$ cat src/rtl/calc_ctrl_pkg.sv
// Shared encodings for the matrix-calculator top-level controller.
package calc_ctrl_pkg;

    // Controller states; the numeric values are visible on state_o.
    typedef enum logic [3:0] {
        ST_IDLE       = 4'd0,
        ST_MENU       = 4'd1,
        ST_INPUT      = 4'd2,
        ST_GEN        = 4'd3,
        ST_DISPLAY    = 4'd4,
        ST_OP_SELECT  = 4'd5,
        ST_OP_OPERAND = 4'd6,
        ST_OP_RUN     = 4'd7,
        ST_OP_RESULT  = 4'd8,
        ST_ERROR      = 4'd9
    } state_t;

    // Datapath mode presented on mode_sel.
    typedef enum logic [1:0] {
        MODE_MENU  = 2'd0,
        MODE_INPUT = 2'd1,
        MODE_GEN   = 2'd2,
        MODE_OP    = 2'd3
    } mode_t;

    // Menu choices on sw[1:0].
    localparam logic [1:0] SEL_INPUT   = 2'd0;
    localparam logic [1:0] SEL_GEN     = 2'd1;
    localparam logic [1:0] SEL_DISPLAY = 2'd2;
    localparam logic [1:0] SEL_OP      = 2'd3;

    // Key positions on key_n.
    localparam int unsigned KEY_OK   = 0;
    localparam int unsigned KEY_BACK = 1;

    // Mode shown to the datapath while in a given state.
    function automatic mode_t mode_of(input state_t s);
        mode_t m;
        case (s)
            ST_INPUT:      m = MODE_INPUT;
            ST_GEN:        m = MODE_GEN;
            ST_DISPLAY,
            ST_OP_SELECT,
            ST_OP_OPERAND,
            ST_OP_RUN,
            ST_OP_RESULT:  m = MODE_OP;
            default:       m = MODE_MENU;
        endcase
        return m;
    endfunction

endpackage

$ cat src/rtl/calc_ctrl_fsm_p_key_edge_sync.sv
// Two-flop synchroniser plus history flop for one active-low key;
// emits a single-cycle pulse when the synchronised level falls.
module key_edge_sync (
    input  logic clk,
    input  logic rst_n,
    input  logic key_n,
    output logic press_p
);

    logic sync1;
    logic sync2;
    logic hist;

    // Synchronise the raw key and keep one cycle of history; preset to released.
    always_ff @(posedge clk or negedge rst_n) begin
        if (!rst_n) begin
            sync1 <= 1'b1;
            sync2 <= 1'b1;
            hist  <= 1'b1;
        end else begin
            sync1 <= key_n;
            sync2 <= sync1;
            hist  <= sync2;
        end
    end

    assign press_p = hist & ~sync2;

endmodule

$ cat src/rtl/calc_ctrl_fsm_p.sv
// Top-level control FSM for the matrix calculator: key edge detection,
// menu navigation, validated op selection, tick countdowns for the
// error hold and the operation watchdog, and one-shot datapath starts.
module calc_ctrl_fsm_p
    import calc_ctrl_pkg::*;
#(
    parameter int unsigned OP_W        = 3,
    parameter int unsigned NUM_OPS     = 5,
    parameter int unsigned CNT_W       = 8,
    parameter int unsigned TICK_DIV    = 50_000_000,
    parameter int unsigned ERR_HOLD    = 5,
    parameter int unsigned RUN_TIMEOUT = 10
) (
    input  logic              clk,
    input  logic              rst_n,
    input  logic [OP_W+1:0]   sw,
    input  logic [1:0]        key_n,
    input  logic              error_flag,
    input  logic              busy_flag,
    input  logic              done_flag,
    output logic [1:0]        mode_sel,
    output logic [OP_W-1:0]   op_sel,
    output logic [CNT_W-1:0]  countdown_val,
    output logic              start_input,
    output logic              start_gen,
    output logic              start_disp,
    output logic              start_op,
    output logic              tx_start,
    output logic [3:0]        state_o
);

    localparam int unsigned PRE_W = (TICK_DIV > 2) ? $clog2(TICK_DIV) : 1;

    state_t              state;
    state_t              next_state;
    logic                ok_p;
    logic                back_p;
    logic [PRE_W-1:0]    presc;
    logic                running;
    logic                tick;
    logic                op_legal;
    logic [OP_W-1:0]     op_code;
    logic [1:0]          menu_sel;
    logic [CNT_W-1:0]    cnt_next;
    logic [OP_W-1:0]     op_next;

    key_edge_sync u_key_ok (
        .clk     (clk),
        .rst_n   (rst_n),
        .key_n   (key_n[KEY_OK]),
        .press_p (ok_p)
    );

    key_edge_sync u_key_back (
        .clk     (clk),
        .rst_n   (rst_n),
        .key_n   (key_n[KEY_BACK]),
        .press_p (back_p)
    );

    assign menu_sel = sw[1:0];
    assign op_code  = sw[OP_W+1:2];
    assign op_legal = (32'(op_code) < NUM_OPS);
    assign running  = (state == ST_OP_RUN) || (state == ST_ERROR);
    assign tick     = running && (presc == PRE_W'(TICK_DIV - 1));
    assign state_o  = state;

    // Next-state selection; error_flag beats BACK beats OK/done where it applies.
    always_comb begin
        next_state = state;
        case (state)
            ST_IDLE: next_state = ST_MENU;
            ST_MENU: begin
                if (error_flag)  next_state = ST_ERROR;
                else if (back_p) next_state = ST_MENU;
                else if (ok_p) begin
                    case (menu_sel)
                        SEL_INPUT:   next_state = ST_INPUT;
                        SEL_GEN:     next_state = ST_GEN;
                        SEL_DISPLAY: next_state = ST_DISPLAY;
                        default:     next_state = ST_OP_SELECT;
                    endcase
                end
            end
            ST_INPUT, ST_DISPLAY: begin
                if (error_flag)  next_state = ST_ERROR;
                else if (back_p) next_state = ST_MENU;
            end
            ST_GEN: begin
                if (error_flag)                next_state = ST_ERROR;
                else if (back_p || done_flag)  next_state = ST_MENU;
            end
            ST_OP_SELECT: begin
                if (error_flag)            next_state = ST_ERROR;
                else if (back_p)           next_state = ST_MENU;
                else if (ok_p && op_legal) next_state = ST_OP_OPERAND;
            end
            ST_OP_OPERAND: begin
                if (error_flag)  next_state = ST_ERROR;
                else if (back_p) next_state = ST_MENU;
                else if (ok_p)   next_state = ST_OP_RUN;
            end
            ST_OP_RUN: begin
                if (error_flag)     next_state = ST_ERROR;
                else if (done_flag) next_state = ST_OP_RESULT;
                else if ((countdown_val == '0) && (busy_flag || !done_flag))
                    next_state = ST_ERROR;
            end
            ST_OP_RESULT: begin
                if (ok_p || back_p) next_state = ST_MENU;
            end
            ST_ERROR: begin
                if (back_p)                    next_state = ST_MENU;
                else if (countdown_val == '0)  next_state = ST_MENU;
            end
            default: next_state = ST_IDLE;
        endcase
    end

    // Countdown and op latch values for the next cycle.
    always_comb begin
        cnt_next = '0;
        if ((next_state == ST_OP_RUN) && (state != ST_OP_RUN))
            cnt_next = CNT_W'(RUN_TIMEOUT);
        else if ((next_state == ST_ERROR) && (state != ST_ERROR))
            cnt_next = CNT_W'(ERR_HOLD);
        else if ((next_state == state) && running)
            cnt_next = (tick && (countdown_val != '0)) ? countdown_val - CNT_W'(1)
                                                       : countdown_val;
        op_next = op_sel;
        if ((state == ST_OP_SELECT) && (next_state == ST_OP_OPERAND))
            op_next = op_code;
    end

    // State, prescaler and registered outputs; outputs reflect the state being entered.
    always_ff @(posedge clk or negedge rst_n) begin
        if (!rst_n) begin
            state         <= ST_IDLE;
            presc         <= '0;
            countdown_val <= '0;
            op_sel        <= '0;
            mode_sel      <= '0;
            start_input   <= 1'b0;
            start_gen     <= 1'b0;
            start_disp    <= 1'b0;
            start_op      <= 1'b0;
            tx_start      <= 1'b0;
        end else begin
            state         <= next_state;
            presc         <= ((next_state != state) || !running || tick) ? '0 : presc + 1'b1;
            countdown_val <= cnt_next;
            op_sel        <= op_next;
            mode_sel      <= mode_of(next_state);
            start_input   <= (next_state == ST_INPUT)     && (state != ST_INPUT);
            start_gen     <= (next_state == ST_GEN)       && (state != ST_GEN);
            start_disp    <= (next_state == ST_DISPLAY)   && (state != ST_DISPLAY);
            start_op      <= (next_state == ST_OP_RUN)    && (state != ST_OP_RUN);
            tx_start      <= (next_state == ST_OP_RESULT) && (state != ST_OP_RESULT);
        end
    end

endmodule

$ cat config.mk
export PLATFORM = ihp-sg13g2
export DESIGN_NAME = calc_ctrl_fsm_p
export DESIGN_NICKNAME = d
export VERILOG_FILES = /design/src/rtl/calc_ctrl_pkg.sv /design/src/rtl/calc_ctrl_fsm_p_key_edge_sync.sv /design/src/rtl/calc_ctrl_fsm_p.sv
export SDC_FILE = /design/constraint.sdc
export NUM_CORES = 1
export LEC_CHECK = 0
export BUFFER_PORTS_ARGS = -buffer_cell sg13g2_buf_2
export CAP_MARGIN = 0
export CELL_PAD_IN_SITES_DETAIL_PLACEMENT = 2
export CELL_PAD_IN_SITES_GLOBAL_PLACEMENT = 2
export CORE_MARGIN = 24
export CORE_UTILIZATION = 36
export CTS_CLUSTER_DIAMETER = 150
export DETAILED_ROUTE_END_ITERATION = 10
export GPL_TIMING_DRIVEN = 0
export PLACE_DENSITY = 0.85
export SLEW_MARGIN = 20
export SYNTH_ARGS = -nofsm -noshare
export SYNTH_HDL_FRONTEND = slang
export SYNTH_SLANG_ARGS = --single-unit
$ cat constraint.sdc
create_clock -name clk -period 1.3 [get_ports clk]
set_input_delay 0.39 -clock clk [delete_from_list [all_inputs] [get_ports clk]]
set_output_delay 0.39 -clock clk [all_outputs]
set_load 0.1 [all_outputs]
==> run metrics, run 1 <==
clock buffer depth 2; routability congestion estimate 0.485; Critical path destination countdown_val[1]; Clock Latency Late Sink 0.25 ns; Slowest cell on crit path dfrbpq_2; Initial Util 38.0%; die width 168 µm; failing checks setup timing; most frequent CP cell o21ai_1; fmax 663 MHz; Metal2 wire length 10.7 mm; Reg clk slew, reported paths 0.06 ns; PnR worst setup slack -0.208 ns; reg2reg setup slack -0.21 ns; Max rail drop VDD 9460 µV; drt first pass iters 4; DR WL Metal4 766 µm; Final setup viols 42; Ant. Diodes 0; commonest non-fill, non-tap cells in the layout buf_1, buf_2, nor2_2; Worst Tran Pin Value 0.283 ns; syn_area_per_cell 17.2 µm²; DR WL Metal3 6.51 mm; fin crit share 116%; P per Cell Area 777 nW/µm²; Worst Hold Path Cells 0; Synth top area share 51.4%; vias per cell 6.73; first-pass GRT wire length 23.1 mm; Tmin final 1.51 ns; Routed WL 18.0 mm; Bufs and invs on worst path 1; # IOs 34; largest net degree at the start of global routing 9; root buf cell buf_4; synth top area cells dfrbpq_1, nor2_1, xor2_1; Worst R2R Start state_o[2]; commonest non-fill, non-tap cell in the layout buf_1; dpl ws -0.491 ns; post-synthesis sequential area ratio 51.4%; Starting DRT DRC Count 214; max-cap violations 0; grt ovf 0; IO buf count 32; RSZ-0062 raised after global routing yes; critical path cell sequence nor2b_1 -> nand2_1 -> o21ai_1 -> and2_2 -> o21ai_1 -> buf_2 -> a221oi_1; routed len/inst 39.4 µm; # clock sinks 54; Post-Synthesis Cell Area 5150 µm²; nets 464; Mapped Nets 311; DRC Markers 0; dpl cell area 5730 µm²; pins over their fanout limit 0; WP data required 1.38 ns; vias 3076; reg2reg end countdown_val[1]; share of cells above drive strength 1 41.6%; initial antenna violation count 0; Routed Antenna Nets 0; total negative slack -5.27 ns; Global Route Usage Sum 7.32%; Layout area overhead 42.2%; post-DP HPWL 8.79 mm; crit path kind reg -> reg; critical-path maximum fanout 7; # rows 30; Rel. slew slack 88.7%; Worst Reg-to-Reg Cells 7; Die Height 168 µm; Setup Skew 0.00905 ns; CTS tree done; Pins Over Slew Limit 0; leading area contributor after synthesis dfrbpq_1; Tapcells 0; Crit path max-delay family simple AND/OR/NAND/NOR gates; post-route cell area 7320 µm²; YS warnings 1; total CTS buffers 9; CP Capture Type flop; CORE AREA 13600 µm²; Mapped Cells 299; Critical path origin state_o[2]; Worst Hold Class reg -> reg; number of hold buffers added after CTS 0; CP startpoint kind flop; Die Footprint 28100 µm²; Yosys reg bits 54; final hold vios 0; outcome finished, violations left; H-tree levels 3; Worst EP arrival 1.59 ns; Pleak 0.436 µW; number of stages on the worst setup path 7; Max stage delay on crit path 0.25 ns; distinct cell type count after synthesis 34; number of global-route vias before repair 3029
cells by family after synthesis:
| family | after synthesis | synth area share (%) |
|---|---|---|
| compound gates | 35 | 7.12 |
| xor+xnor | 26 | 7.33 |
| buf+inv | 19 | 3.67 |
| flops | 54 | 51.4 |
| mux | 4 | 1.41 |
| simple gates | 161 | 29.1 |
layer usage:
| metal | vias up | GRT usage (%) | part of all wire, % |
|---|---|---|---|
| Metal1 | 1379 | - | - |
| Metal3 | 114 | 10.2 | 36 |
| Metal2 | 1583 | 20.3 | 60 |
| Metal5 | - | 0 | 0 |
| Metal4 | 0 | 0 | 4.3 |
final cells by class:
| cell class | count | area (µm²) |
|---|---|---|
| multi-input combinational | 226 | 2600 |
| sequential | 54 | 2700 |
| fill | 821 | 6240 |
| inverter | 11 | 70.8 |
| buffer | 7 | 176 |
| clock buffer | 14 | 167 |
| timing repair buffer | 143 | 1590 |
| clock inverter | 2 | 10.9 |
worst min path at each step:
stage	from	slack, ns	end
3_3_place_gp	u_key_back.sync1	0.18	u_key_back.sync2
6_report	u_key_back.sync1	0.20	u_key_back.sync2
3_5_place_dp	u_key_back.sync1	0.19	u_key_back.sync2
4_1_cts	u_key_back.sync1	0.20	u_key_back.sync2
2_1_floorplan	u_key_back.sync1	0.18	u_key_back.sync2
5_1_grt	u_key_back.sync1	0.21	u_key_back.sync2
synthesized netlist by cell type (all sizes together):
cell type and count:
nand3b 2, a21oi 12, or4 1, nor3 18, a21o 7, and4 7
nand3 16, o21ai 11, and2 11, nand4 7, nand2 21, or2 7
a22oi 1, buf 8, nor2b 12, nor2 41, or3 1, and3 2
nor4 6, mux2 4, inv 11, xor2 18, nand2b 9, xnor2 8
dfrbpq 54, a221oi 4
registers in the layout, indices dropped and copies added, names as in the netlist:
signal	count
countdown_val	8
mode_sel	2
op_sel	3
presc	26
start_disp	1
start_gen	1
start_input	1
start_op	1
state_o	4
tx_start	1
u_key_back.hist	1
u_key_back.sync1	1
u_key_back.sync2	1
u_key_ok.hist	1
u_key_ok.sync1	1
u_key_ok.sync2	1
repair_timing:
action | 4_1_cts | 5_1_grt
setup buffers | 75 | 35
endpoints found under the setup margin | 47 | 48
pin swaps | 30 | 40
resized for setup | 48 | 67
endpoints found under the hold margin | 0 | 0
metrics by stage:
stage               utilization, %  hold slack (ns)  power (µW)  instances
floorplan                        -            0.184        3660        299
detailed placement            42.2            0.186        4050        346
finish                        54.0            0.200        5680        457
CTS                           49.3            0.200        5090        434
global placement              41.4            0.185        3970        331
global route                  54.0            0.205        5910        457
power breakdown:
| group | switching [µW] | internal, µW |
|---|---|---|
| logic | 1400 | 1040 |
| clock network | 429 | 305 |
| registers | 70.2 | 2440 |
worst register-to-register path, delay by kind of cell (launching register included):
kind / cells / stage delay, ns
AO/OA/AOI/OAI: 3 / 0.39
buffers and inverters: 1 / 0.11
flip-flops: 1 / 0.25
AND/OR/NAND/NOR: 3 / 0.59
(Power assumes the default switching activity.)
==> inputs of run 2 (changes only) <==
--- a/config.mk
+++ b/config.mk
@@ -11,7 +11,6 @@
 export CELL_PAD_IN_SITES_GLOBAL_PLACEMENT = 2
 export CORE_MARGIN = 24
 export CORE_UTILIZATION = 36
-export CTS_CLUSTER_DIAMETER = 150
 export DETAILED_ROUTE_END_ITERATION = 10
 export GPL_TIMING_DRIVEN = 0
 export PLACE_DENSITY = 0.85
==> constraint.sdc (replaced) <==
create_clock -name clk -period 1.3 [get_ports clk]
set_input_delay 0.13 -clock clk [delete_from_list [all_inputs] [get_ports clk]]
set_output_delay 0.13 -clock clk [all_outputs]
set_load 0.1 [all_outputs]
==> run 2 against run 1 <==
Compared with the run above: the flow still finishes with violations (setup timing); combinational power shrank 12%; setup slack gained 0.044 ns; maximum frequency grew 3.0%; highest routed layer unchanged; design area shrank 1.1%; clock power shrank 3.7%; non-clock buffer count grew 2; total power shrank 5.1%; hold slack lost 0.11 ns; sequential power is essentially flat.
==> run metrics, run 2 (synthesis results as in run 1) <==
RSZ-0062 raised after global routing yes; routability congestion estimate 0.484 (about the same); CORE AREA 13600 µm² (unchanged); drt first pass iters 4 (unchanged); Worst R2R Start presc[5]; largest net degree at the start of global routing 9 (unchanged); DRC Markers 0 (unchanged); number of global-route vias before repair 2991 (-1.3%); Global Route Usage Sum 7.16% (-0.16 points); outcome finished, violations left; Tapcells 0 (unchanged); Max rail drop VDD 10200 µV (+8.3%); largest register by flop count presc; total CTS buffers 9 (unchanged); Reg clk slew, reported paths 0.05 ns (about the same); DR WL Metal4 1.59 mm (+110%); P per Cell Area 745 nW/µm² (-4.1%); Layout area overhead 40.7%; vias 3070 (-0.20%); fmax 683 MHz (+3.0%); CTS tree done; commonest non-fill, non-tap cell in the layout buf_1; vias per cell 6.70 (-0.41%); pins over their fanout limit 0 (unchanged); Pins Over Slew Limit 0 (unchanged); H-tree levels 3 (unchanged); reg2reg end countdown_val[1]; Routed WL 17.4 mm (-3.3%); crit path kind reg -> reg; PnR worst setup slack -0.164 ns (+0.0442 ns); Tmin final 1.46 ns (-0.0442 ns); Die Height 168 µm (unchanged); Routed Antenna Nets 0 (unchanged); # rows 30 (unchanged); Worst Reg-to-Reg Cells 10 (+3); Ant. Diodes 0 (unchanged); DR WL Metal3 6.23 mm (-4.3%); Worst Hold Path Cells 2 (+2); Metal2 wire length 9.58 mm (-11%); dpl ws -0.455 ns (+0.0362 ns); Largest register FFs 26 (unchanged); critical-path maximum fanout 4 (-3); Final setup viols 40 (-4.8%); reg2reg setup slack -0.16 ns (+0.04 ns); failing checks setup timing; Starting DRT DRC Count 259 (+21%); final hold vios 0 (unchanged); # IOs 34 (unchanged); Worst Tran Pin Value 0.266 ns (-0.0170 ns); die width 168 µm (unchanged); worst hold path startpoint sw[3]; share of cells above drive strength 1 38.6% (-2.9 points); IO buf count 32 (unchanged); Worst Hold Class in -> reg; CP Capture Type flop; clock buffer depth 2 (unchanged); max-cap violations 0 (unchanged); first-pass GRT wire length 22.6 mm (-2.4%); root buf cell buf_4; routed len/inst 38.0 µm (-3.5%); CP startpoint kind flop; total negative slack -4.09 ns (+1.18 ns); grt ovf 0 (unchanged); initial antenna violation count 0 (unchanged); Worst EP arrival 1.57 ns (-0.02 ns); Die Footprint 28100 µm² (unchanged); nets 466 (+0.43%); Worst Hold Endpoint op_sel[1]; Setup Skew 0.00861 ns (-0.000449 ns); WP data required 1.41 ns (+0.03 ns); Clock Latency Late Sink 0.25 ns (about the same); commonest non-fill, non-tap cells in the layout buf_1, buf_2, dfrbpq_2; Non-Filler Instances 458 (+0.22%); number of cells after detailed placement 346 (unchanged); # clock sinks 54 (unchanged); Pleak 0.435 µW (-0.22%); Rel. slew slack 89.4% (+0.68 points); fin crit share 113% (-3.4 points); Initial Util 38.0% (unchanged); post-DP HPWL 8.64 mm (-1.7%)
-- run 2: metal layers --
metal   track usage (%)  up-vias  share of wire [%]
Metal1                -     1393                  -
Metal3             9.42      169                 36
Metal5                0        -                  0
Metal2             20.0     1508                 55
Metal4            0.491        0                9.1
-- run 2: how the worst max path moves through the flow --
stage,startpoint,endpoint,depth (start not counted)
global placement,presc[20],presc[14],7
floorplan,countdown_val[0],mode_sel[1],6
finish,presc[5],countdown_val[1],10
detailed placement,presc[20],presc[13],9
global route,presc[20],countdown_val[1],11
CTS,state_o[0],mode_sel[0],11
-- run 2: per-stage QoR --
stage	cell area [µm²]	util [%]	hold WS, ns	power (µW)
after floorplan	5320	-	0.181	3660
after global placement	5610	41.4	0.185	3960
after detailed placement	5720	42.2	0.185	4040
after CTS	6690	49.4	0.0759	5050
after global routing	7240	53.4	0.0815	5620
final	7240	53.4	0.0904	5390
-- run 2: area by class of cell --
| type | instances | area (µm²) |
|---|---|---|
| fill | 839 | 6320 |
| inverter | 11 | 65.3 |
| multi-input combinational | 226 | 2560 |
| timing repair buffer | 144 | 1530 |
| clock buffer | 13 | 160 |
| clock inverter | 2 | 10.9 |
| buffer | 8 | 209 |
| sequential | 54 | 2700 |
-- run 2: worst max-delay path, cell delays in order (launching register included) --
cell and delay [ns]:
dfrbpq_2 0.22, and2_2 0.12, nand4_1 0.22, nor4_2 0.16
buf_2 0.13, buf_8 0.09, buf_16 0.07, buf_8 0.07
nor3_2 0.03, or2_1 0.11, a221oi_1 0.10
-- run 2: where the power goes --
part           internal [µW]  switching, µW
sequential              2450           82.9
combinational            870           1280
clock                    295            412
-- run 2: repair_timing --
| action | 4_1_cts | 5_1_grt |
|---|---|---|
| setup buffers | 68 | 36 |
| endpoints found under the setup margin | 45 | 44 |
| endpoints found under the hold margin | 2 | 0 |
| gates resized for setup | 55 | 40 |
| pin swaps | 32 | 35 |
| hold buffers | 2 | 0 |
==> inputs of run 3 (changes only) <==
--- a/config.mk
+++ b/config.mk
@@ -10,10 +10,10 @@
 export CELL_PAD_IN_SITES_DETAIL_PLACEMENT = 2
 export CELL_PAD_IN_SITES_GLOBAL_PLACEMENT = 2
 export CORE_MARGIN = 24
-export CORE_UTILIZATION = 36
+export CORE_UTILIZATION = 30
 export DETAILED_ROUTE_END_ITERATION = 10
 export GPL_TIMING_DRIVEN = 0
-export PLACE_DENSITY = 0.85
+export PLACE_DENSITY = 0.74
 export SLEW_MARGIN = 20
 export SYNTH_ARGS = -nofsm -noshare
 export SYNTH_HDL_FRONTEND = slang
==> run 3 against run 2 <==
Compared with the run above: the run still ends with setup timing unresolved; critical path type unchanged; via count decreased by 17%; register-to-register slack improved by 0.09 ns; largest power group unchanged; global-route usage decreased by 1.8 points; sequential share of layout area increased by 2.0 points; cell count decreased by 4.8%; sequential power about the same; combinational power decreased by 3%.
==> run metrics, run 3 (synthesis results as in run 1) <==
outcome finished, violations left; failing checks setup timing; Die Height 179 µm (+6.8%); Metal3 usage 7.68% (-1.7 points); Worst Hold Path Cells 2 (unchanged); Worst EP arrival 1.49 ns (-0.08 ns); Max stage delay on crit path 0.23 ns (about the same); CORE AREA 16300 µm² (+20%); root buf cell buf_4; Global Route Usage Sum 5.40% (-1.8 points); Finished Core Util 42.0% (-11 points); Metal4 usage 0% (-0.49 points); worst hold path startpoint sw[3]; dpl ws -0.469 ns (-0.0142 ns); share of cells above drive strength 1 35.3% (-3.3 points); Worst Hold Endpoint op_sel[1]; drt first pass iters 4 (unchanged); commonest non-fill, non-tap cells in the layout buf_1, buf_2, dfrbpq_1; die width 179 µm (+6.8%); final total power 5270 µW (-2.3%); Worst Tran Pin Value 0.277 ns (+0.0116 ns); routability congestion estimate 0.490 (+1.2%); WP data required 1.41 ns (about the same); final hold vios 0 (unchanged); clock buffer depth 2 (unchanged); Tmin final 1.38 ns (-0.0852 ns); Final setup viols 34 (-15%); post-DP HPWL 8.42 mm (-2.6%); Starting DRT DRC Count 84 (-68%); Pleak 0.622 µW (+43%); DRC Markers 0 (unchanged); Routed WL 12.7 mm (-27%); vias 2546 (-17%); Worst R2R Start state_o[3]; crit path kind reg -> reg; Worst Hold Class in -> reg; Rel. slew slack 88.9% (-0.46 points); Crit path max-delay family simple AND/OR/NAND/NOR gates; critical path cell sequence nand2b_2 -> buf_1 -> nor2_1 -> a221oi_1 -> nand3_1 -> buf_2 -> nor2_2 -> buf_2 -> a221oi_1; Metal2 Track Usage GR 14.7% (-5.2 points); CP startpoint kind flop; fmax 725 MHz (+6.2%); Setup Skew 0.00850 ns (-0.000110 ns); Die Footprint 32000 µm² (+14%); largest net degree at the start of global routing 9 (unchanged); Clock Latency Late Sink 0.24 ns (about the same); Tapcells 0 (unchanged); initial antenna violation count 0 (unchanged); Slowest cell on crit path dfrbpq_2; commonest non-fill, non-tap cell in the layout buf_1; grt ovf 0 (unchanged); Bufs and invs on worst path 3 (-1); Max rail drop VDD 7660 µV (-25%); critical-path maximum fanout 7 (+3); Reg clk slew, reported paths 0.05 ns (about the same); H-tree levels 3 (unchanged); number of global-route vias before repair 2758 (-7.8%); Largest register FFs 26 (unchanged); vias per cell 5.84 (-13%); Worst Reg-to-Reg Cells 9 (-1); reg2reg end countdown_val[3]; Initial Util 31.6% (-6.4 points); routed len/inst 29.0 µm (-24%); total CTS buffers 9 (unchanged); RSZ-0062 raised after global routing yes; Layout area overhead 33.1%; Routed Antenna Nets 0 (unchanged); CP Capture Type flop; # fillers 1075 (+28%); IO buf count 32 (unchanged); fin crit share 106% (-6.6 points); # clock sinks 54 (unchanged); max-cap violations 0 (unchanged); pins over their fanout limit 0 (unchanged); nets 444 (-4.7%); PnR worst setup slack -0.0784 ns (+0.0852 ns); # rows 33 (+10%); P per Cell Area 769 nW/µm² (+3.3%); largest register by flop count presc; Ant. Diodes 0 (unchanged); reg2reg setup slack -0.08 ns (+0.09 ns); CTS tree done; Pins Over Slew Limit 0 (unchanged); busiest layer in global routing Metal2; first-pass GRT wire length 19.5 mm (-14%); final hold slack 0.0846 ns (-0.00580 ns); # IOs 34 (unchanged)
## run 3: cell types whose count changed in the layout (fill, tap and decap cells not counted), sizes merged
cell | before | now
buf | 163 | 141
## run 3: layout make-up
type,count,area [µm²],area share [%]
clock buffer,13,160,2.33
multi-input combinational,226,2520,36.8
timing repair buffer,123,1240,18.0
clock inverter,2,10.9,0.159
inverter,11,65.3,0.954
buffer,7,171,2.49
sequential,54,2690,39.3
## run 3: what timing repair did
action,CTS,global route
setup buffers,43,31
cloned,0,0
hold buffers,2,0
endpoints found under the hold margin,2,0
setup endpoints to repair,44,42
pin swaps,25,32
resized for setup,44,26
## run 3: per-stage QoR
step | std cells | instance area [µm²] | setup TNS, ns
2_1_floorplan | 299 | 5320 | -0.205
6_report | 436 | 6850 | -1.42
3_3_place_gp | 331 | 5610 | -6.31
5_1_grt | 436 | 6850 | -4.38
4_1_cts | 406 | 6500 | -1.12
3_5_place_dp | 346 | 5720 | -12.57
## run 3: worst max path at each step
| stage | start | endpoint | slack, ns | cells past startpoint |
|---|---|---|---|---|
| after floorplan | countdown_val[0] | mode_sel[1] | -0.04 | 6 |
| after global placement | presc[20] | presc[20] | -0.21 | 7 |
| after detailed placement | countdown_val[0] | presc[3] | -0.47 | 8 |
| after CTS | u_key_back.sync2 | countdown_val[1] | -0.07 | 8 |
| after global routing | state_o[3] | mode_sel[1] | -0.18 | 8 |
| final | state_o[3] | countdown_val[3] | -0.08 | 9 |
## run 3: metal layers
layer   routed length (µm)  vias to the layer above
Metal2                7700                     1188
Metal5                   0                        -
Metal3                4880                       19
Metal4                  81                        0
Metal1                   -                     1339
## run 3: power breakdown
group / switching (µW) / internal (µW)
Clock: 384 / 295
Combinational: 1190 / 885
Sequential: 63.8 / 2450
Total: 1640 / 3630
